$ cat src/rtl/uart_pkg.sv
// Shared UART definitions for the receive (uart_rx8) and transmit (tx8) sides.
//   uart_state_t : receiver FSM states
//   baud_cnt()   : clock cycles per bit for a CLKFREQ/BAUD pair
//   FRAME_BYTES  : bytes per reassembled frame
package uart_pkg;

    typedef enum logic [2:0] {
        IDLE  = 3'd0,
        START = 3'd1,
        DATA  = 3'd2,
        STOP  = 3'd3,
        BREAK = 3'd4
    } uart_state_t;

    localparam int FRAME_BYTES = 8;

    function automatic int baud_cnt(input int clkfreq, input int baud);
        return clkfreq / baud;
    endfunction

endpackage

$ cat src/rtl/uart_rx8_if.sv
// Frame/byte output bundle of uart_rx8.
//   d0..d7      : last complete frame, d0 = first byte after alignment
//   frame_valid : one-cycle pulse when d0..d7 update
//   byte_data   : last accepted byte
//   byte_valid  : one-cycle pulse per accepted byte
//   frame_err   : one-cycle pulse on a bad stop bit
// master = receiver side, slave = consumer side.
interface uart_rx8_if;
    logic [7:0] d0, d1, d2, d3, d4, d5, d6, d7;
    logic       frame_valid;
    logic [7:0] byte_data;
    logic       byte_valid;
    logic       frame_err;

    modport master (
        output d0, d1, d2, d3, d4, d5, d6, d7,
        output frame_valid, byte_data, byte_valid, frame_err
    );

    modport slave (
        input d0, d1, d2, d3, d4, d5, d6, d7,
        input frame_valid, byte_data, byte_valid, frame_err
    );
endinterface

$ cat src/rtl/uart_rx_byte.sv
// 8N1 byte receiver: 2-FF synchroniser, falling-edge start detect, baud
// timer, LSB-first shift register and idle-line timer.
//   clk, rst      : system clock, async active-high reset
//   rx            : raw serial line (idle high)
//   byte_data     : last accepted byte (registered)
//   byte_valid    : one-cycle pulse per accepted byte (registered)
//   frame_err     : one-cycle pulse on a bad stop bit (registered)
//   byte_done     : stop bit sampled good this cycle (byte_valid follows next cycle)
//   byte_next     : shift register contents, valid with byte_done
//   idle_timeout  : line has been idle for IDLE_BITS bit periods
//
// state | meaning
// IDLE  | line idle, waiting for a falling edge, idle timer running
// START | timing to mid start bit to confirm it
// DATA  | sampling 8 data bits at mid-bit
// STOP  | timing to mid stop bit
// BREAK | bad stop bit seen, waiting for the line to return high
module uart_rx_byte
    import uart_pkg::*;
#(
    parameter int CLKFREQ   = 50_000_000,
    parameter int BAUD      = 115_200,
    parameter int IDLE_BITS = 12
) (
    input  logic       clk,
    input  logic       rst,
    input  logic       rx,
    output logic [7:0] byte_data,
    output logic       byte_valid,
    output logic       frame_err,
    output logic       byte_done,
    output logic [7:0] byte_next,
    output logic       idle_timeout
);
    localparam int BAUD_CNT   = baud_cnt(CLKFREQ, BAUD);
    localparam int HALF_CNT   = BAUD_CNT / 2;
    localparam int IDLE_LIMIT = IDLE_BITS * BAUD_CNT;
    localparam int CNT_W      = (BAUD_CNT > 2) ? $clog2(BAUD_CNT) : 1;
    localparam int IDLE_W     = $clog2(IDLE_LIMIT + 1);

    // Baud timer is a down-counter; the sample happens at terminal count 0.
    // Loading HALF on START entry puts the start sample HALF cycles later;
    // reloading BAUD_CNT-1 at each sample spaces the rest one bit apart.
    localparam logic [CNT_W-1:0]  HALF_LD  = CNT_W'(HALF_CNT);
    localparam logic [CNT_W-1:0]  BIT_LD   = CNT_W'(BAUD_CNT - 1);
    localparam logic [IDLE_W-1:0] IDLE_MAX = IDLE_W'(IDLE_LIMIT);

    uart_state_t       state;
    logic              sync1;
    logic              rx_s;
    logic              rx_d;
    logic [CNT_W-1:0]  cnt;
    logic [2:0]        bit_idx;
    logic [7:0]        shift;
    logic [IDLE_W-1:0] idle_cnt;
    logic              fall;

    assign fall         = rx_d & ~rx_s;
    assign byte_done    = (state == STOP) && (cnt == '0) && rx_s;
    assign byte_next    = shift;
    assign idle_timeout = (state == IDLE) && (idle_cnt == IDLE_MAX);

    always_ff @(posedge clk or posedge rst) begin
        if (rst) begin
            state      <= IDLE;
            sync1      <= 1'b1;
            rx_s       <= 1'b1;
            rx_d       <= 1'b1;
            cnt        <= '0;
            bit_idx    <= '0;
            shift      <= '0;
            idle_cnt   <= '0;
            byte_data  <= '0;
            byte_valid <= 1'b0;
            frame_err  <= 1'b0;
        end else begin
            sync1      <= rx;
            rx_s       <= sync1;
            rx_d       <= rx_s;
            byte_valid <= 1'b0;
            frame_err  <= 1'b0;

            case (state)
                IDLE: begin
                    if (fall) begin
                        state    <= START;
                        cnt      <= HALF_LD;
                        idle_cnt <= '0;
                    end else if (rx_s && (idle_cnt != IDLE_MAX)) begin
                        idle_cnt <= idle_cnt + IDLE_W'(1);
                    end
                end

                START: begin
                    if (cnt == '0) begin
                        if (!rx_s) begin
                            state   <= DATA;
                            cnt     <= BIT_LD;
                            bit_idx <= '0;
                        end else begin
                            // Line back high at mid start bit: a glitch.
                            state <= IDLE;
                        end
                    end else begin
                        cnt <= cnt - CNT_W'(1);
                    end
                end

                DATA: begin
                    if (cnt == '0) begin
                        shift <= {rx_s, shift[7:1]};
                        cnt   <= BIT_LD;
                        if (bit_idx == 3'd7) begin
                            state <= STOP;
                        end else begin
                            bit_idx <= bit_idx + 3'd1;
                        end
                    end else begin
                        cnt <= cnt - CNT_W'(1);
                    end
                end

                STOP: begin
                    if (cnt == '0) begin
                        // Returning to IDLE at mid stop bit leaves half a bit
                        // to catch a start bit that follows immediately.
                        if (rx_s) begin
                            byte_data  <= shift;
                            byte_valid <= 1'b1;
                            state      <= IDLE;
                        end else begin
                            frame_err <= 1'b1;
                            state     <= BREAK;
                        end
                    end else begin
                        cnt <= cnt - CNT_W'(1);
                    end
                end

                BREAK: begin
                    if (rx_s) begin
                        state <= IDLE;
                    end
                end

                default: begin
                    state <= IDLE;
                end
            endcase
        end
    end

endmodule

$ cat src/rtl/uart_rx8.sv
// Eight-byte frame receiver. Bytes from uart_rx_byte are collected into a
// shadow array; the eighth byte loads d0..d7 all at once with frame_valid.
// A bad stop bit or an idle line of IDLE_BITS bit periods realigns the frame
// so the next byte lands in d0.
//   clk, rst : system clock, async active-high reset
//   UART_rx  : serial line, 8N1, LSB first, idle high
//   bus      : frame/byte outputs (uart_rx8_if.master)
module uart_rx8
    import uart_pkg::*;
#(
    parameter int CLKFREQ   = 50_000_000,
    parameter int BAUD      = 115_200,
    parameter int IDLE_BITS = 12
) (
    input  logic       clk,
    input  logic       rst,
    input  logic       UART_rx,
    uart_rx8_if.master bus
);
    logic [7:0] byte_data;
    logic       byte_valid;
    logic       frame_err;
    logic       byte_done;
    logic [7:0] byte_next;
    logic       idle_timeout;

    logic [2:0] idx;
    logic [7:0] shadow [0:FRAME_BYTES-2];

    uart_rx_byte #(
        .CLKFREQ   (CLKFREQ),
        .BAUD      (BAUD),
        .IDLE_BITS (IDLE_BITS)
    ) u_byte (
        .clk          (clk),
        .rst          (rst),
        .rx           (UART_rx),
        .byte_data    (byte_data),
        .byte_valid   (byte_valid),
        .frame_err    (frame_err),
        .byte_done    (byte_done),
        .byte_next    (byte_next),
        .idle_timeout (idle_timeout)
    );

    assign bus.byte_data  = byte_data;
    assign bus.byte_valid = byte_valid;
    assign bus.frame_err  = frame_err;

    // Keyed off byte_done (the stop-sample cycle) so frame_valid and d0..d7
    // register on the same edge as the eighth byte_valid.
    always_ff @(posedge clk or posedge rst) begin
        if (rst) begin
            idx             <= '0;
            bus.frame_valid <= 1'b0;
            bus.d0          <= '0;
            bus.d1          <= '0;
            bus.d2          <= '0;
            bus.d3          <= '0;
            bus.d4          <= '0;
            bus.d5          <= '0;
            bus.d6          <= '0;
            bus.d7          <= '0;
            for (int i = 0; i < FRAME_BYTES - 1; i++) begin
                shadow[i] <= '0;
            end
        end else begin
            bus.frame_valid <= 1'b0;
            if (byte_done) begin
                if (idx == 3'(FRAME_BYTES - 1)) begin
                    bus.d0          <= shadow[0];
                    bus.d1          <= shadow[1];
                    bus.d2          <= shadow[2];
                    bus.d3          <= shadow[3];
                    bus.d4          <= shadow[4];
                    bus.d5          <= shadow[5];
                    bus.d6          <= shadow[6];
                    bus.d7          <= byte_next;
                    bus.frame_valid <= 1'b1;
                    idx             <= '0;
                end else begin
                    shadow[idx] <= byte_next;
                    idx         <= idx + 3'd1;
                end
            end else if (frame_err || idle_timeout) begin
                // Partial frame is dropped simply by restarting at index 0.
                idx <= '0;
            end
        end
    end

endmodule

$ cat src/flat_wrapper.sv
// flat-port wrapper written by rule: the top's interface ports become plain ports
module uart_rx8_flat import uart_pkg::*;
#(
    parameter int CLKFREQ   = 50_000_000,
    parameter int BAUD      = 115_200,
    parameter int IDLE_BITS = 12
)
  (clk, rst, UART_rx, bus_d0, bus_d1, bus_d2, bus_d3, bus_d4, bus_d5, bus_d6, bus_d7, bus_frame_valid, bus_byte_data, bus_byte_valid, bus_frame_err);
  uart_rx8_if bus_i ();
  input  logic clk;
  input  logic rst;
  input  logic UART_rx;
  output wire logic [$bits(bus_i.d0)-1:0] bus_d0;
  output wire logic [$bits(bus_i.d1)-1:0] bus_d1;
  output wire logic [$bits(bus_i.d2)-1:0] bus_d2;
  output wire logic [$bits(bus_i.d3)-1:0] bus_d3;
  output wire logic [$bits(bus_i.d4)-1:0] bus_d4;
  output wire logic [$bits(bus_i.d5)-1:0] bus_d5;
  output wire logic [$bits(bus_i.d6)-1:0] bus_d6;
  output wire logic [$bits(bus_i.d7)-1:0] bus_d7;
  output wire logic [$bits(bus_i.frame_valid)-1:0] bus_frame_valid;
  output wire logic [$bits(bus_i.byte_data)-1:0] bus_byte_data;
  output wire logic [$bits(bus_i.byte_valid)-1:0] bus_byte_valid;
  output wire logic [$bits(bus_i.frame_err)-1:0] bus_frame_err;
  assign bus_d0 = bus_i.d0;
  assign bus_d1 = bus_i.d1;
  assign bus_d2 = bus_i.d2;
  assign bus_d3 = bus_i.d3;
  assign bus_d4 = bus_i.d4;
  assign bus_d5 = bus_i.d5;
  assign bus_d6 = bus_i.d6;
  assign bus_d7 = bus_i.d7;
  assign bus_frame_valid = bus_i.frame_valid;
  assign bus_byte_data = bus_i.byte_data;
  assign bus_byte_valid = bus_i.byte_valid;
  assign bus_frame_err = bus_i.frame_err;
  uart_rx8 #(.CLKFREQ(CLKFREQ), .BAUD(BAUD), .IDLE_BITS(IDLE_BITS)) u_core (.clk(clk), .rst(rst), .UART_rx(UART_rx), .bus(bus_i));
endmodule
$ cat config.mk
export PLATFORM = ihp-sg13g2
export DESIGN_NAME = uart_rx8_flat
export DESIGN_NICKNAME = d
export VERILOG_FILES = /design/src/rtl/uart_pkg.sv /design/src/rtl/uart_rx8_if.sv /design/src/rtl/uart_rx_byte.sv /design/src/rtl/uart_rx8.sv /design/src/flat_wrapper.sv
export SDC_FILE = /design/constraint.sdc
export NUM_CORES = 1
export LEC_CHECK = 0
export BUFFER_PORTS_ARGS = -buffer_cell sg13g2_buf_2
export CAP_MARGIN = 20
export CORE_MARGIN = 22
export CORE_UTILIZATION = 55
export CTS_BUF_LIST = sg13g2_buf_4 sg13g2_buf_8
export DETAILED_ROUTE_END_ITERATION = 8
export PLACE_DENSITY_LB_ADDON = 0.3
export SYNTH_ARGS = -nofsm -noshare
export SYNTH_HDL_FRONTEND = slang
export SYNTH_SLANG_ARGS = --single-unit
$ cat constraint.sdc
create_clock -name clk -period 5.27 [get_ports clk]
set_input_delay 0 -clock clk [delete_from_list [all_inputs] [get_ports clk]]
set_output_delay 0 -clock clk [all_outputs]
set_load 0.01 [all_outputs]
==> results of run 1 <==
[layout by cell type (no fill, tap or decap)]
cell	instances
sg13g2_and2_1	5
sg13g2_a21o_1	4
sg13g2_buf_8	49
sg13g2_xor2_1	8
sg13g2_dfrbpq_1	173
sg13g2_nand2b_2	1
sg13g2_a221oi_1	1
sg13g2_or3_1	3
sg13g2_a21oi_1	10
sg13g2_nor4_1	5
sg13g2_nand2_1	24
sg13g2_buf_1	56
sg13g2_inv_1	29
sg13g2_dlygate4sd3_1	2
sg13g2_or4_1	4
sg13g2_buf_2	77
sg13g2_nand3b_1	1
sg13g2_nand4_1	8
sg13g2_or2_1	4
sg13g2_nand3_1	8
sg13g2_nor2b_1	7
sg13g2_o21ai_1	27
sg13g2_mux2_1	136
sg13g2_xnor2_1	2
sg13g2_a22oi_1	3
sg13g2_nor2_1	24
sg13g2_nand2b_1	9
sg13g2_nor3_2	3
sg13g2_nor3_1	9
[sequential cells by signal, indices dropped and copies added, names as in the netlist]
register                  cells
u_core.bus.d6                 8
u_core.idx                    3
u_core.bus.frame_valid        1
u_core.u_byte.byte_data       8
u_core.u_byte.idle_cnt       13
u_core.u_byte.frame_err       1
u_core.bus.d4                 8
u_core.bus.d2                 8
u_core.bus.d7                 8
u_core.bus.d3                 8
u_core.u_byte.bit_idx         3
u_core.u_byte.rx_s            1
u_core.shadow                56
u_core.u_byte.state           3
u_core.bus.d1                 8
u_core.u_byte.byte_valid      1
u_core.bus.d0                 8
u_core.bus.d5                 8
u_core.u_byte.sync1           1
u_core.u_byte.cnt             9
u_core.u_byte.byte_next       8
u_core.u_byte.rx_d            1
[power groups by stage]
stage	clock [mW]	sequential (mW)	combinational [mW]
floorplan	0	1.88	0.108
global placement	0	1.87	0.113
detailed placement	0	1.88	0.120
CTS	1.08	1.86	0.124
global route	1.14	1.86	0.137
finish	1.07	1.86	0.124
[cell families after synthesis]
kind of cell | count (synthesis)
buffers and inverters | 56
DFF | 173
and+or+nand+nor | 115
xor gates and xnor gates | 10
muxes | 136
AOI/OAI and AO/OA | 45
[routing by layer]
layer   share of wire [%]  wire (um)  track usage, %  vias up
Metal2                 54      11400            18.2     2064
Metal1                  -          -               -     2296
Metal4                1.3        271               0        3
Metal5               0.11         24               0        -
Metal3                 44       9380            11.5       55
[critical path: cells and delay by family, from the launching register on]
family / cells / cell delay (ns)
buffers and inverters: 5 / 0.92
DFF: 1 / 0.23
muxes: 1 / 0.18
and+or+nand+nor: 4 / 0.92
[worst max-delay path by stage]
| stage | slack [ns] | from | to |
|---|---|---|---|
| final | 2.89 | u_core.u_byte.cnt[0] | u_core.bus.d2[4] |
| after floorplan | 2.12 | rst | u_core.bus.d0[0] |
| after CTS | 2.89 | u_core.u_byte.cnt[0] | u_core.bus.d2[4] |
| after global placement | 3.02 | u_core.u_byte.cnt[0] | u_core.bus.d2[3] |
| after global routing | 2.74 | u_core.u_byte.cnt[0] | u_core.bus.d2[4] |
| after detailed placement | 2.93 | u_core.u_byte.cnt[0] | u_core.bus.d2[2] |
[area by class of cell]
cell class	count	area share [%]
sequential	173	56.4
clock inverter	13	0.471
multi-input combinational	306	27.2
clock buffer	49	7.70
timing repair buffer	135	7.58
inverter	16	0.580
[stage by stage]
stage | hold slack [ns] | area [sq um] | worst slack, ns | util, %
detailed placement | 0.125 | 13800 | 2.93 | 58.9
global route | 0.160 | 15000 | 2.74 | 64.3
finish | 0.177 | 15000 | 2.89 | 64.3
CTS | 0.161 | 15000 | 2.89 | 64.3
global placement | 0.128 | 13800 | 3.02 | 58.9
floorplan | 0.0508 | 13200 | 2.12 | -
==> flow_summary.html, run 1 <==
<table>
<tr><th>Metric</th><th>Value</th></tr>
<tr><th colspan="2">Run status</th></tr>
<tr><td>Result of the run</td><td>complete, but fails checks</td></tr>
<tr><td>Failing checks</td><td>fanout limit</td></tr>
<tr><th colspan="2">Pwr</th></tr>
<tr><td>P_int</td><td>2.57 mW</td></tr>
<tr><td>Overall power consumption</td><td>3.06 mW</td></tr>
<tr><td>Fraction of power consumed by combinational cells</td><td>4.1%</td></tr>
<tr><td>Clk pwr share</td><td>35.0%</td></tr>
<tr><td>Power density relative to cell area</td><td>204 mW/mm^2</td></tr>
<tr><td>Switching share of power</td><td>15.9%</td></tr>
<tr><td>Sequential power share</td><td>60.9%</td></tr>
<tr><td>Reported net switching power</td><td>0.487 mW</td></tr>
<tr><td>Static Leakage</td><td>635 nW</td></tr>
<tr><td>Peak supply drop</td><td>1.91 mV</td></tr>
<tr><th colspan="2">Synth</th></tr>
<tr><td>Xor/xnor share of the synthesized area</td><td>1.10%</td></tr>
<tr><td>Most common cell in the synthesized netlist</td><td>sg13g2_dfrbpq_1</td></tr>
<tr><td>Avg Synthesized Cell Area</td><td>24.7 sq um</td></tr>
<tr><td>Netlist cell types</td><td>30</td></tr>
<tr><td>Total of warnings raised by yosys</td><td>1</td></tr>
<tr><td>Post-synthesis instance total</td><td>535</td></tr>
<tr><td>Compound-cell area share of the yosys netlist</td><td>3.29%</td></tr>
<tr><td>Post-synth design cell area</td><td>0.0132 sq mm</td></tr>
<tr><td>Cell type with the largest total area after synthesis</td><td>sg13g2_dfrbpq_1</td></tr>
<tr><td>Post-synth top cells</td><td>sg13g2_dfrbpq_1 (173), sg13g2_mux2_1 (136), sg13g2_o21ai_1 (27)</td></tr>
<tr><td>Combinational family with the most area after synthesis</td><td>multiplexers</td></tr>
<tr><td>Proportion of synthesized chip area in sequential cells</td><td>64.3%</td></tr>
<tr><td>Synth Net Count</td><td>538</td></tr>
<tr><td>Multiplexer fraction of the synthesized cell area</td><td>18.7%</td></tr>
<tr><td>Share of the synthesized area in the top cell type</td><td>64.3%</td></tr>
<tr><td>Total of flip-flops plus latches after synthesis</td><td>173</td></tr>
<tr><td>Simple-gate share of the synthesized area</td><td>7.91%</td></tr>
<tr><td>Most area-consuming cells after synthesis</td><td>sg13g2_dfrbpq_1 (64%), sg13g2_mux2_1 (19%), sg13g2_o21ai_1 (1.9%)</td></tr>
<tr><td>Ys flop type</td><td>sg13g2_dfrbpq_1</td></tr>
<tr><th colspan="2">Clocking</th></tr>
<tr><td>Clock-pin slew of the registers on the worst-case setup and hold paths</td><td>0.03 ns</td></tr>
<tr><td>Total of hold buffers inserted after clock tree synthesis</td><td>2</td></tr>
<tr><td>Clock latency of the later-clocked register in the worst-skew pair</td><td>0.30 ns</td></tr>
<tr><td>CTS Root Cell</td><td>sg13g2_buf_8</td></tr>
<tr><td>Post CTS Setup Buffer Count</td><td>0</td></tr>
<tr><td>Htree depth</td><td>5</td></tr>
<tr><td>Sinks on Clock Net</td><td>173</td></tr>
<tr><td>Number of buffers inserted during clock tree synthesis</td><td>49</td></tr>
<tr><td>Post-cts sizing count</td><td>0</td></tr>
<tr><td>TritonCTS clock tree</td><td>done</td></tr>
<tr><td>Bufs on Longest Clock Path</td><td>3</td></tr>
<tr><th colspan="2">Critical path</th></tr>
<tr><td>Endpoint of the lowest-slack register-to-register path</td><td>u_core.bus.d2[4]</td></tr>
<tr><td>Setup Crit Path Kind</td><td>reg2reg</td></tr>
<tr><td>Req. time, crit path</td><td>5.45 ns</td></tr>
<tr><td>Maximum fanout along the worst path</td><td>8</td></tr>
<tr><td>Cell with the most instances on the worst path</td><td>sg13g2_buf_1</td></tr>
<tr><td>Logic depth of the worst register-to-register path</td><td>10</td></tr>
<tr><td>Data arrival time at the worst-slack endpoint</td><td>2.56 ns</td></tr>
<tr><td>Reg-to-reg slack, setup</td><td>2.89 ns</td></tr>
<tr><td>Worst Setup Start Kind</td><td>register</td></tr>
<tr><td>Crit path capture type</td><td>register</td></tr>
<tr><td>Critical path, cell by cell</td><td>or4_1 -&gt; or4_1 -&gt; nor3_2 -&gt; nand2b_2 -&gt; buf_1 -&gt; buf_1 -&gt; buf_1 -&gt; buf_1 -&gt; buf_1 -&gt; mux2_1</td></tr>
<tr><td>Critical R2R Launch</td><td>u_core.u_byte.cnt[0]</td></tr>
<tr><td>Critical-path top delay cell</td><td>sg13g2_or4_1</td></tr>
<tr><td>Worst path max stage delay</td><td>0.31 ns</td></tr>
<tr><th colspan="2">GRT</th></tr>
<tr><td>Maximum number of pins on one net before global-route repair</td><td>17</td></tr>
<tr><td>First-pass GRT wire length</td><td>33000 um</td></tr>
<tr><td>Overall overflow remaining after global route</td><td>0</td></tr>
<tr><td>Global Route Usage Sum</td><td>7.24%</td></tr>
<tr><td>Vias in the first global route</td><td>4866</td></tr>
<tr><td>Initial antenna violation count</td><td>0</td></tr>
<tr><th colspan="2">Detailed routing</th></tr>
<tr><td>Drt first pass iters</td><td>4</td></tr>
<tr><td>Final WL</td><td>21100 um</td></tr>
<tr><td>DRC</td><td>0</td></tr>
<tr><td>Average wire per standard cell</td><td>30.5 um</td></tr>
<tr><td>Via Count</td><td>4418</td></tr>
<tr><td>Vias per cell</td><td>6.38</td></tr>
<tr><td>Violation count after the first detailed-route iteration</td><td>242</td></tr>
<tr><td>Antenna-violating nets left</td><td>0</td></tr>
<tr><th colspan="2">Layout</th></tr>
<tr><td>Number of nets in the final layout</td><td>684</td></tr>
<tr><td>Register area</td><td>0.00848 sq mm</td></tr>
<tr><td>Area used by multi-input combinational logic</td><td>0.00409 sq mm</td></tr>
<tr><td>Share of final-layout standard cells stronger than drive strength 1</td><td>18.8%</td></tr>
<tr><td># fillers</td><td>1043</td></tr>
<tr><td>Total inserted antenna cells</td><td>0</td></tr>
<tr><td>Filler-free cell count of the finished design</td><td>692</td></tr>
<tr><td>Area grow syn2layout</td><td>13.8%</td></tr>
<tr><th colspan="2">Min path</th></tr>
<tr><td>Beginning of the worst hold path</td><td>UART_rx</td></tr>
<tr><td>Hold-critical path depth</td><td>3</td></tr>
<tr><td>Worst Hold Class</td><td>in2reg</td></tr>
<tr><td>Worst-case hold path end point</td><td>u_core.u_byte.sync1</td></tr>
<tr><th colspan="2">STA</th></tr>
<tr><td>Maximum frequency from static timing analysis</td><td>420 MHz</td></tr>
<tr><td>Slew HR</td><td>85.8%</td></tr>
<tr><td>Post-route fraction of the period consumed by the critical path</td><td>45.2%</td></tr>
<tr><td>Max-fanout violation count</td><td>1</td></tr>
<tr><td>RSZ-0062 raised after global routing</td><td>no</td></tr>
<tr><td>Measured slew at the worst slew-check pin</td><td>0.355 ns</td></tr>
<tr><td>Shortest clock period the worst path allows after layout</td><td>2.38 ns</td></tr>
<tr><td>Final Max Tran Viols</td><td>0</td></tr>
<tr><td>Sum of negative setup slack</td><td>0 ns</td></tr>
<tr><td>Number of setup violations in the final report</td><td>0</td></tr>
<tr><td>Clock skew</td><td>0.00883 ns</td></tr>
<tr><td>Final Hold Violating Endpoints</td><td>0</td></tr>
<tr><th colspan="2">Floorplan</th></tr>
<tr><td>Tap Count</td><td>0</td></tr>
<tr><td>Effective utilization at floorplan</td><td>56.4%</td></tr>
<tr><td>Die outline area</td><td>0.0395 sq mm</td></tr>
<tr><td>Placeable core region</td><td>0.0234 sq mm</td></tr>
<tr><td>I/O pin total</td><td>78</td></tr>
<tr><td>Site Rows</td><td>40</td></tr>
<tr><td>Floorplan die height</td><td>199 um</td></tr>
<tr><td>Overall die width</td><td>199 um</td></tr>
<tr><th colspan="2">Job</th></tr>
<tr><td>Maximum capacitance violations</td><td>0</td></tr>
<tr><th colspan="2">Placement</th></tr>
<tr><td>Weighted congestion at the end of routability-driven global placement</td><td>0.516</td></tr>
<tr><td>Count of input and output buffers</td><td>77</td></tr>
<tr><td>Half-perimeter wire length after placement</td><td>15400 um</td></tr>
<tr><td>Placed Instances</td><td>628</td></tr>
</table>
(Power assumes the default switching activity.)
==> inputs of run 2 (changes only) <==
==> constraint.sdc (replaced) <==
create_clock -name clk -period 2.3 [get_ports clk]
set_input_delay 0 -clock clk [delete_from_list [all_inputs] [get_ports clk]]
set_output_delay 0 -clock clk [all_outputs]
set_load 0.01 [all_outputs]
==> flow_summary.html, run 2 (synthesis results as in run 1) <==
<table>
<tr><th>Metric</th><th>Value</th></tr>
<tr><th colspan="2">Run status</th></tr>
<tr><td>Result of the run</td><td>complete, but fails checks</td></tr>
<tr><td>Failing checks</td><td>fanout limit</td></tr>
<tr><th colspan="2">STA</th></tr>
<tr><td>Sum of negative setup slack</td><td>0 ns</td></tr>
<tr><td>Final Hold Violating Endpoints</td><td>0</td></tr>
<tr><td>Clock skew</td><td>0.00815 ns</td></tr>
<tr><td>Final Max Tran Viols</td><td>0</td></tr>
<tr><td>Slew HR</td><td>83.3%</td></tr>
<tr><td>Worst setup slack after layout</td><td>0.470 ns</td></tr>
<tr><td>Number of setup violations in the final report</td><td>0</td></tr>
<tr><td>Maximum frequency from static timing analysis</td><td>547 MHz</td></tr>
<tr><td>Shortest clock period the worst path allows after layout</td><td>1.83 ns</td></tr>
<tr><td>Max-fanout violation count</td><td>1</td></tr>
<tr><td>RSZ-0062 raised after global routing</td><td>no</td></tr>
<tr><td>Measured slew at the worst slew-check pin</td><td>0.418 ns</td></tr>
<tr><td>Post-route fraction of the period consumed by the critical path</td><td>79.6%</td></tr>
<tr><th colspan="2">Detailed routing</th></tr>
<tr><td>DRC</td><td>0</td></tr>
<tr><td>Average wire per standard cell</td><td>30.8 um</td></tr>
<tr><td>Antenna-violating nets left</td><td>0</td></tr>
<tr><td>Final WL</td><td>21400 um</td></tr>
<tr><td>Drt first pass iters</td><td>4</td></tr>
<tr><td>Via Count</td><td>4409</td></tr>
<tr><td>Vias per cell</td><td>6.34</td></tr>
<tr><td>Violation count after the first detailed-route iteration</td><td>201</td></tr>
<tr><th colspan="2">Floorplan</th></tr>
<tr><td>Overall die width</td><td>199 um</td></tr>
<tr><td>I/O pin total</td><td>78</td></tr>
<tr><td>Site Rows</td><td>40</td></tr>
<tr><td>Tap Count</td><td>0</td></tr>
<tr><td>Placeable core region</td><td>0.0234 sq mm</td></tr>
<tr><td>Floorplan die height</td><td>199 um</td></tr>
<tr><td>Die outline area</td><td>0.0395 sq mm</td></tr>
<tr><td>Effective utilization at floorplan</td><td>56.4%</td></tr>
<tr><th colspan="2">Clocking</th></tr>
<tr><td>Post-cts sizing count</td><td>0</td></tr>
<tr><td>Bufs on Longest Clock Path</td><td>3</td></tr>
<tr><td>Number of buffers inserted during clock tree synthesis</td><td>49</td></tr>
<tr><td>TritonCTS clock tree</td><td>done</td></tr>
<tr><td>Clock latency of the later-clocked register in the worst-skew pair</td><td>0.31 ns</td></tr>
<tr><td>Sinks on Clock Net</td><td>173</td></tr>
<tr><td>Htree depth</td><td>5</td></tr>
<tr><td>Clock-pin slew of the registers on the worst-case setup and hold paths</td><td>0.03 ns</td></tr>
<tr><td>CTS Root Cell</td><td>sg13g2_buf_8</td></tr>
<tr><th colspan="2">Critical path</th></tr>
<tr><td>Number of cells on the critical path</td><td>7</td></tr>
<tr><td>Total buffers and inverters traversed by the critical path</td><td>2</td></tr>
<tr><td>Crit path capture type</td><td>register</td></tr>
<tr><td>Data arrival time at the worst-slack endpoint</td><td>2.01 ns</td></tr>
<tr><td>Worst Setup Start Kind</td><td>register</td></tr>
<tr><td>Critical path, cell by cell</td><td>or4_1 -&gt; or4_1 -&gt; nor3_2 -&gt; nand2b_2 -&gt; buf_2 -&gt; buf_1 -&gt; mux2_1</td></tr>
<tr><td>Maximum fanout along the worst path</td><td>8</td></tr>
<tr><td>Largest delay share family, worst path</td><td>simple AND/OR/NAND/NOR gates</td></tr>
<tr><td>Worst path max stage delay</td><td>0.30 ns</td></tr>
<tr><td>Cell with the most instances on the worst path</td><td>sg13g2_or4_1</td></tr>
<tr><td>Logic depth of the worst register-to-register path</td><td>7</td></tr>
<tr><td>Critical-path top delay cell</td><td>sg13g2_or4_1</td></tr>
<tr><td>Req. time, crit path</td><td>2.48 ns</td></tr>
<tr><td>Setup Crit Path Kind</td><td>reg2reg</td></tr>
<tr><th colspan="2">Pwr</th></tr>
<tr><td>P_int</td><td>5.89 mW</td></tr>
<tr><td>Switching share of power</td><td>15.8%</td></tr>
<tr><td>Overall power consumption</td><td>6.99 mW</td></tr>
<tr><td>Clk pwr share</td><td>34.9%</td></tr>
<tr><td>Sequential power share</td><td>61.1%</td></tr>
<tr><td>Static Leakage</td><td>635 nW</td></tr>
<tr><td>Power density relative to cell area</td><td>465 mW/mm^2</td></tr>
<tr><td>Fraction of power consumed by combinational cells</td><td>4.0%</td></tr>
<tr><td>Peak supply drop</td><td>5.71 mV</td></tr>
<tr><td>Reported net switching power</td><td>1.10 mW</td></tr>
<tr><th colspan="2">Min path</th></tr>
<tr><td>Worst Hold Class</td><td>in2reg</td></tr>
<tr><td>Hold-critical path depth</td><td>3</td></tr>
<tr><th colspan="2">Placement</th></tr>
<tr><td>Weighted congestion at the end of routability-driven global placement</td><td>0.515</td></tr>
<tr><td>Half-perimeter wire length after placement</td><td>15700 um</td></tr>
<tr><td>Pre-CTS worst setup slack</td><td>0.486 ns</td></tr>
<tr><td>Count of input and output buffers</td><td>77</td></tr>
<tr><th colspan="2">GRT</th></tr>
<tr><td>Vias in the first global route</td><td>4725</td></tr>
<tr><td>First-pass GRT wire length</td><td>33200 um</td></tr>
<tr><td>Maximum number of pins on one net before global-route repair</td><td>17</td></tr>
<tr><td>Global Route Usage Sum</td><td>7.36%</td></tr>
<tr><td>Initial antenna violation count</td><td>0</td></tr>
<tr><td>Overall overflow remaining after global route</td><td>0</td></tr>
<tr><th colspan="2">Layout</th></tr>
<tr><td>Most frequent cells in the layout</td><td>sg13g2_dfrbpq_1 (173), sg13g2_mux2_1 (136), sg13g2_buf_2 (80), sg13g2_buf_1 (56), sg13g2_buf_8 (49)</td></tr>
<tr><td>Total inserted antenna cells</td><td>0</td></tr>
<tr><td>Number of nets in the final layout</td><td>687</td></tr>
<tr><td>Area grow syn2layout</td><td>14.1%</td></tr>
<tr><td>Commonest non-fill, non-tap cell in the layout</td><td>sg13g2_dfrbpq_1</td></tr>
<tr><td>Number of flip-flops in the largest register</td><td>56</td></tr>
<tr><td>Biggest registers after layout</td><td>u_core.shadow: 56 flops, u_core.u_byte.idle_cnt: 13 flops, u_core.u_byte.cnt: 9 flops</td></tr>
<tr><td>Share of final-layout standard cells stronger than drive strength 1</td><td>19.3%</td></tr>
<tr><td>Top register by number of flip-flops</td><td>u_core.shadow</td></tr>
<tr><th colspan="2">Job</th></tr>
<tr><td>Maximum capacitance violations</td><td>0</td></tr>
</table>
-- run 2: cell types whose count changed in the layout (fill, tap and decap cells not counted), sizes merged --
cell  delta
buf      +3
-- run 2: per-stage QoR --
stage,hold WS (ns),utilization (%),cells,area [sq um]
after global routing,0.155,64.4,695,15000
after CTS,0.169,64.4,695,15000
after global placement,0.128,59.0,631,13800
final,0.181,64.4,695,15000
after detailed placement,0.135,59.0,631,13800
after floorplan,0.0508,-,535,13200
-- run 2: timing repair --
action | CTS | global route
hold buffers | 2 | 0
endpoints found under the hold margin | 4 | 0
setup buffers | 0 | 0
-- run 2: power by group through the flow --
| stage | Combinational, mW | Sequential [mW] | Clock, mW |
|---|---|---|---|
| after floorplan | 0.248 | 4.28 | 0 |
| after global placement | 0.259 | 4.29 | 0 |
| after detailed placement | 0.270 | 4.30 | 0 |
| after CTS | 0.277 | 4.27 | 2.47 |
| after global routing | 0.316 | 4.27 | 2.60 |
| final | 0.279 | 4.27 | 2.44 |
-- run 2: worst paths after layout --
| check | from | end | slack (ns) |
|---|---|---|---|
| min reg2reg | u_core.u_byte.sync1 | u_core.u_byte.rx_s | 0.20 |
| max reg2reg | u_core.u_byte.cnt[0] | u_core.bus.d0[4] | 0.47 |
| min in group asynchronous | rst | u_core.u_byte.byte_data[6] | 0.37 |
| max in group asynchronous | rst | u_core.shadow[4] | 1.16 |
| max | u_core.u_byte.cnt[0] | u_core.bus.d0[4] | 0.47 |
| min | UART_rx | u_core.u_byte.sync1 | 0.18 |
-- run 2: area by class of cell --
cell class,count,area (sq um)
clock buffers,49,1160
clock inverters,13,70.8
fillers,1042,8320
inverters,16,88.9
multi-input cells,306,4090
flip-flops and latches,173,8480
repair buffers,138,1160
-- run 2: worst register-to-register path: stages (launching register included) --
cell	delay, ns
sg13g2_dfrbpq_1	0.23
sg13g2_or4_1	0.30
sg13g2_or4_1	0.30
sg13g2_nor3_2	0.16
sg13g2_nand2b_2	0.17
sg13g2_buf_2	0.18
sg13g2_buf_1	0.19
sg13g2_mux2_1	0.18
-- run 2: layer usage --
layer   vias up  global-route usage [%]  part of all wire, %  wire, um
Metal3       68                    11.9                   45      9560
Metal2     2039                    18.3                   54     11600
Metal1     2302                       -                    -         -
Metal5        -                       0                    0         0
Metal4        0                       0                  1.4       296
==> inputs of run 3 (changes only) <==
==> constraint.sdc (replaced) <==
create_clock -name clk -period 1.74 [get_ports clk]
set_input_delay 0 -clock clk [delete_from_list [all_inputs] [get_ports clk]]
set_output_delay 0 -clock clk [all_outputs]
set_load 0.01 [all_outputs]
==> flow_summary.html, run 3 (synthesis results as in run 1) <==
<table>
<tr><th>Metric</th><th>Value</th></tr>
<tr><th colspan="2">Run status</th></tr>
<tr><td>Result of the run</td><td>complete, but fails checks</td></tr>
<tr><td>Failing checks</td><td>fanout limit</td></tr>
<tr><th colspan="2">Critical path</th></tr>
<tr><td>Reg-to-reg slack, setup</td><td>0.14 ns</td></tr>
<tr><td>Endpoint of the lowest-slack register-to-register path</td><td>u_core.bus.d3[1]</td></tr>
<tr><td>Critical-path top delay cell</td><td>sg13g2_or4_1</td></tr>
<tr><td>Crit path capture type</td><td>register</td></tr>
<tr><td>Worst Setup Start Kind</td><td>register</td></tr>
<tr><td>Data arrival time at the worst-slack endpoint</td><td>1.79 ns</td></tr>
<tr><td>Worst Setup SP</td><td>u_core.u_byte.cnt[0]</td></tr>
<tr><td>Setup Crit Path Kind</td><td>reg2reg</td></tr>
<tr><td>Largest delay share family, worst path</td><td>simple AND/OR/NAND/NOR gates</td></tr>
<tr><td>Critical R2R Launch</td><td>u_core.u_byte.cnt[0]</td></tr>
<tr><td>Total buffers and inverters traversed by the critical path</td><td>2</td></tr>
<tr><td>End point of the critical path</td><td>u_core.bus.d3[1]</td></tr>
<tr><td>Number of cells on the critical path</td><td>7</td></tr>
<tr><td>Worst path max stage delay</td><td>0.27 ns</td></tr>
<tr><td>Logic depth of the worst register-to-register path</td><td>7</td></tr>
<tr><td>Critical path, cell by cell</td><td>or4_1 -&gt; or4_1 -&gt; nor3_2 -&gt; nand2b_2 -&gt; buf_1 -&gt; buf_1 -&gt; mux2_1</td></tr>
<tr><td>Req. time, crit path</td><td>1.92 ns</td></tr>
<tr><td>Maximum fanout along the worst path</td><td>7</td></tr>
<tr><th colspan="2">Detailed routing</th></tr>
<tr><td>Metal2 layer wirelength in the final routing</td><td>11700 um</td></tr>
<tr><td>Violation count after the first detailed-route iteration</td><td>254</td></tr>
<tr><td>Antenna-violating nets left</td><td>0</td></tr>
<tr><td>Average wire per standard cell</td><td>30.7 um</td></tr>
<tr><td>DRC</td><td>0</td></tr>
<tr><td>Final WL</td><td>21700 um</td></tr>
<tr><td>Vias per cell</td><td>6.42</td></tr>
<tr><td>Drt first pass iters</td><td>4</td></tr>
<tr><td>Metal3 WL</td><td>9480 um</td></tr>
<tr><td>Via Count</td><td>4526</td></tr>
<tr><td>Metal4 Wirelength</td><td>464 um</td></tr>
<tr><th colspan="2">GRT</th></tr>
<tr><td>First-pass GRT wire length</td><td>33900 um</td></tr>
<tr><td>Maximum number of pins on one net before global-route repair</td><td>17</td></tr>
<tr><td>Global Route Usage Sum</td><td>7.47%</td></tr>
<tr><td>Initial antenna violation count</td><td>0</td></tr>
<tr><td>Overall overflow remaining after global route</td><td>0</td></tr>
<tr><td>Vias in the first global route</td><td>4853</td></tr>
<tr><th colspan="2">Layout</th></tr>
<tr><td>Number of flip-flops in the largest register</td><td>56</td></tr>
<tr><td>Biggest registers after layout</td><td>u_core.shadow: 56 flops, u_core.u_byte.idle_cnt: 13 flops, u_core.u_byte.cnt: 9 flops</td></tr>
<tr><td>Most frequent cells in the layout</td><td>sg13g2_dfrbpq_1 (173), sg13g2_mux2_1 (136), sg13g2_buf_2 (84), sg13g2_buf_1 (61), sg13g2_buf_8 (49)</td></tr>
<tr><td>Share of final-layout standard cells stronger than drive strength 1</td><td>19.9%</td></tr>
<tr><td>Filler-free cell count of the finished design</td><td>705</td></tr>
<tr><td>Number of nets in the final layout</td><td>697</td></tr>
<tr><td>Commonest non-fill, non-tap cell in the layout</td><td>sg13g2_dfrbpq_1</td></tr>
<tr><td>Area grow syn2layout</td><td>14.7%</td></tr>
<tr><td>Total inserted antenna cells</td><td>0</td></tr>
<tr><td>Top register by number of flip-flops</td><td>u_core.shadow</td></tr>
<tr><th colspan="2">Floorplan</th></tr>
<tr><td>Overall die width</td><td>199 um</td></tr>
<tr><td>Placeable core region</td><td>0.0234 sq mm</td></tr>
<tr><td>Tap Count</td><td>0</td></tr>
<tr><td>Site Rows</td><td>40</td></tr>
<tr><td>Floorplan die height</td><td>199 um</td></tr>
<tr><td>Effective utilization at floorplan</td><td>56.4%</td></tr>
<tr><td>Die outline area</td><td>0.0395 sq mm</td></tr>
<tr><td>I/O pin total</td><td>78</td></tr>
<tr><th colspan="2">Placement</th></tr>
<tr><td>Pre-CTS worst setup slack</td><td>0.158 ns</td></tr>
<tr><td>Placed Instances</td><td>642</td></tr>
<tr><td>Half-perimeter wire length after placement</td><td>15900 um</td></tr>
<tr><td>Count of input and output buffers</td><td>77</td></tr>
<tr><td>Weighted congestion at the end of routability-driven global placement</td><td>0.513</td></tr>
<tr><th colspan="2">STA</th></tr>
<tr><td>Final Hold Violating Endpoints</td><td>0</td></tr>
<tr><td>Max-fanout violation count</td><td>1</td></tr>
<tr><td>Maximum frequency from static timing analysis</td><td>624 MHz</td></tr>
<tr><td>Measured slew at the worst slew-check pin</td><td>0.323 ns</td></tr>
<tr><td>RSZ-0062 raised after global routing</td><td>no</td></tr>
<tr><td>Post-route fraction of the period consumed by the critical path</td><td>92.1%</td></tr>
<tr><td>Number of setup violations in the final report</td><td>0</td></tr>
<tr><td>Final hold slack</td><td>0.117 ns</td></tr>
<tr><td>Slew HR</td><td>87.1%</td></tr>
<tr><td>Sum of negative setup slack</td><td>0 ns</td></tr>
<tr><td>Worst setup slack after layout</td><td>0.137 ns</td></tr>
<tr><td>Final Max Tran Viols</td><td>0</td></tr>
<tr><td>Shortest clock period the worst path allows after layout</td><td>1.60 ns</td></tr>
<tr><td>Clock skew</td><td>0.0108 ns</td></tr>
<tr><th colspan="2">Pwr</th></tr>
<tr><td>Fraction of power consumed by combinational cells</td><td>4.2%</td></tr>
<tr><td>Peak supply drop</td><td>9.81 mV</td></tr>
<tr><td>Sequential power share</td><td>60.9%</td></tr>
<tr><td>Switching share of power</td><td>16.1%</td></tr>
<tr><td>Clk pwr share</td><td>35.0%</td></tr>
<tr><td>P_int</td><td>7.78 mW</td></tr>
<tr><td>Static Leakage</td><td>629 nW</td></tr>
<tr><td>Reported net switching power</td><td>1.49 mW</td></tr>
<tr><td>Power density relative to cell area</td><td>613 mW/mm^2</td></tr>
<tr><th colspan="2">Clocking</th></tr>
<tr><td>Post-cts sizing count</td><td>0</td></tr>
<tr><td>Post CTS Setup Buffer Count</td><td>0</td></tr>
<tr><td>Bufs on Longest Clock Path</td><td>3</td></tr>
<tr><td>Clock latency of the later-clocked register in the worst-skew pair</td><td>0.31 ns</td></tr>
<tr><td>Clock-pin slew of the registers on the worst-case setup and hold paths</td><td>0.03 ns</td></tr>
<tr><td>Total of hold buffers inserted after clock tree synthesis</td><td>1</td></tr>
<tr><td>Sinks on Clock Net</td><td>173</td></tr>
<tr><td>Htree depth</td><td>5</td></tr>
<tr><td>TritonCTS clock tree</td><td>done</td></tr>
<tr><td>CTS Root Cell</td><td>sg13g2_buf_8</td></tr>
<tr><td>Number of buffers inserted during clock tree synthesis</td><td>49</td></tr>
<tr><th colspan="2">Min path</th></tr>
<tr><td>Worst Hold Class</td><td>in2async</td></tr>
<tr><th colspan="2">Job</th></tr>
<tr><td>Maximum capacitance violations</td><td>0</td></tr>
</table>
## run 3: final cells by class
cell class,instances,area (sq um)
clock buffers,49,1160
flip-flops and latches,173,8480
inverters,16,88.9
multi-input cells,306,4090
fillers,1042,8240
repair buffers,148,1250
clock inverters,13,70.8
## run 3: stage by stage
stage / total power, mW / area [sq um] / util (%)
after global routing: 9.52 / 15100 / 64.7
after floorplan: 5.99 / 13200 / -
after detailed placement: 6.07 / 13900 / 59.4
final: 9.27 / 15100 / 64.7
after CTS: 9.29 / 15100 / 64.7
after global placement: 6.03 / 13900 / 59.4
## run 3: worst min path at each step
stage            start                         end  slack, ns
4_1_cts            rst  u_core.u_byte.byte_next[2]       0.12
3_5_place_dp   UART_rx         u_core.u_byte.sync1       0.12
5_1_grt            rst  u_core.u_byte.byte_next[2]       0.10
6_report           rst  u_core.u_byte.byte_next[2]       0.12
2_1_floorplan  UART_rx         u_core.u_byte.sync1       0.05
3_3_place_gp   UART_rx         u_core.u_byte.sync1       0.11
## run 3: tightest hold or removal path, delay by kind of cell
| family | cells | cell delay (ns) |
|---|---|---|
| buffers and inverters | 3 | 0.31 |
## run 3: power groups by stage
stage	registers [mW]	clock network, mW	logic [mW]
6_report	5.64	3.24	0.388
5_1_grt	5.65	3.43	0.434
3_3_place_gp	5.68	0	0.351
3_5_place_dp	5.69	0	0.379
4_1_cts	5.64	3.26	0.386
2_1_floorplan	5.66	0	0.328
## run 3: routing by layer
metal	share of wire (%)	GRT usage, %
Metal2	54	19.2
Metal3	44	11.5
Metal4	2.1	0
Metal5	0	0
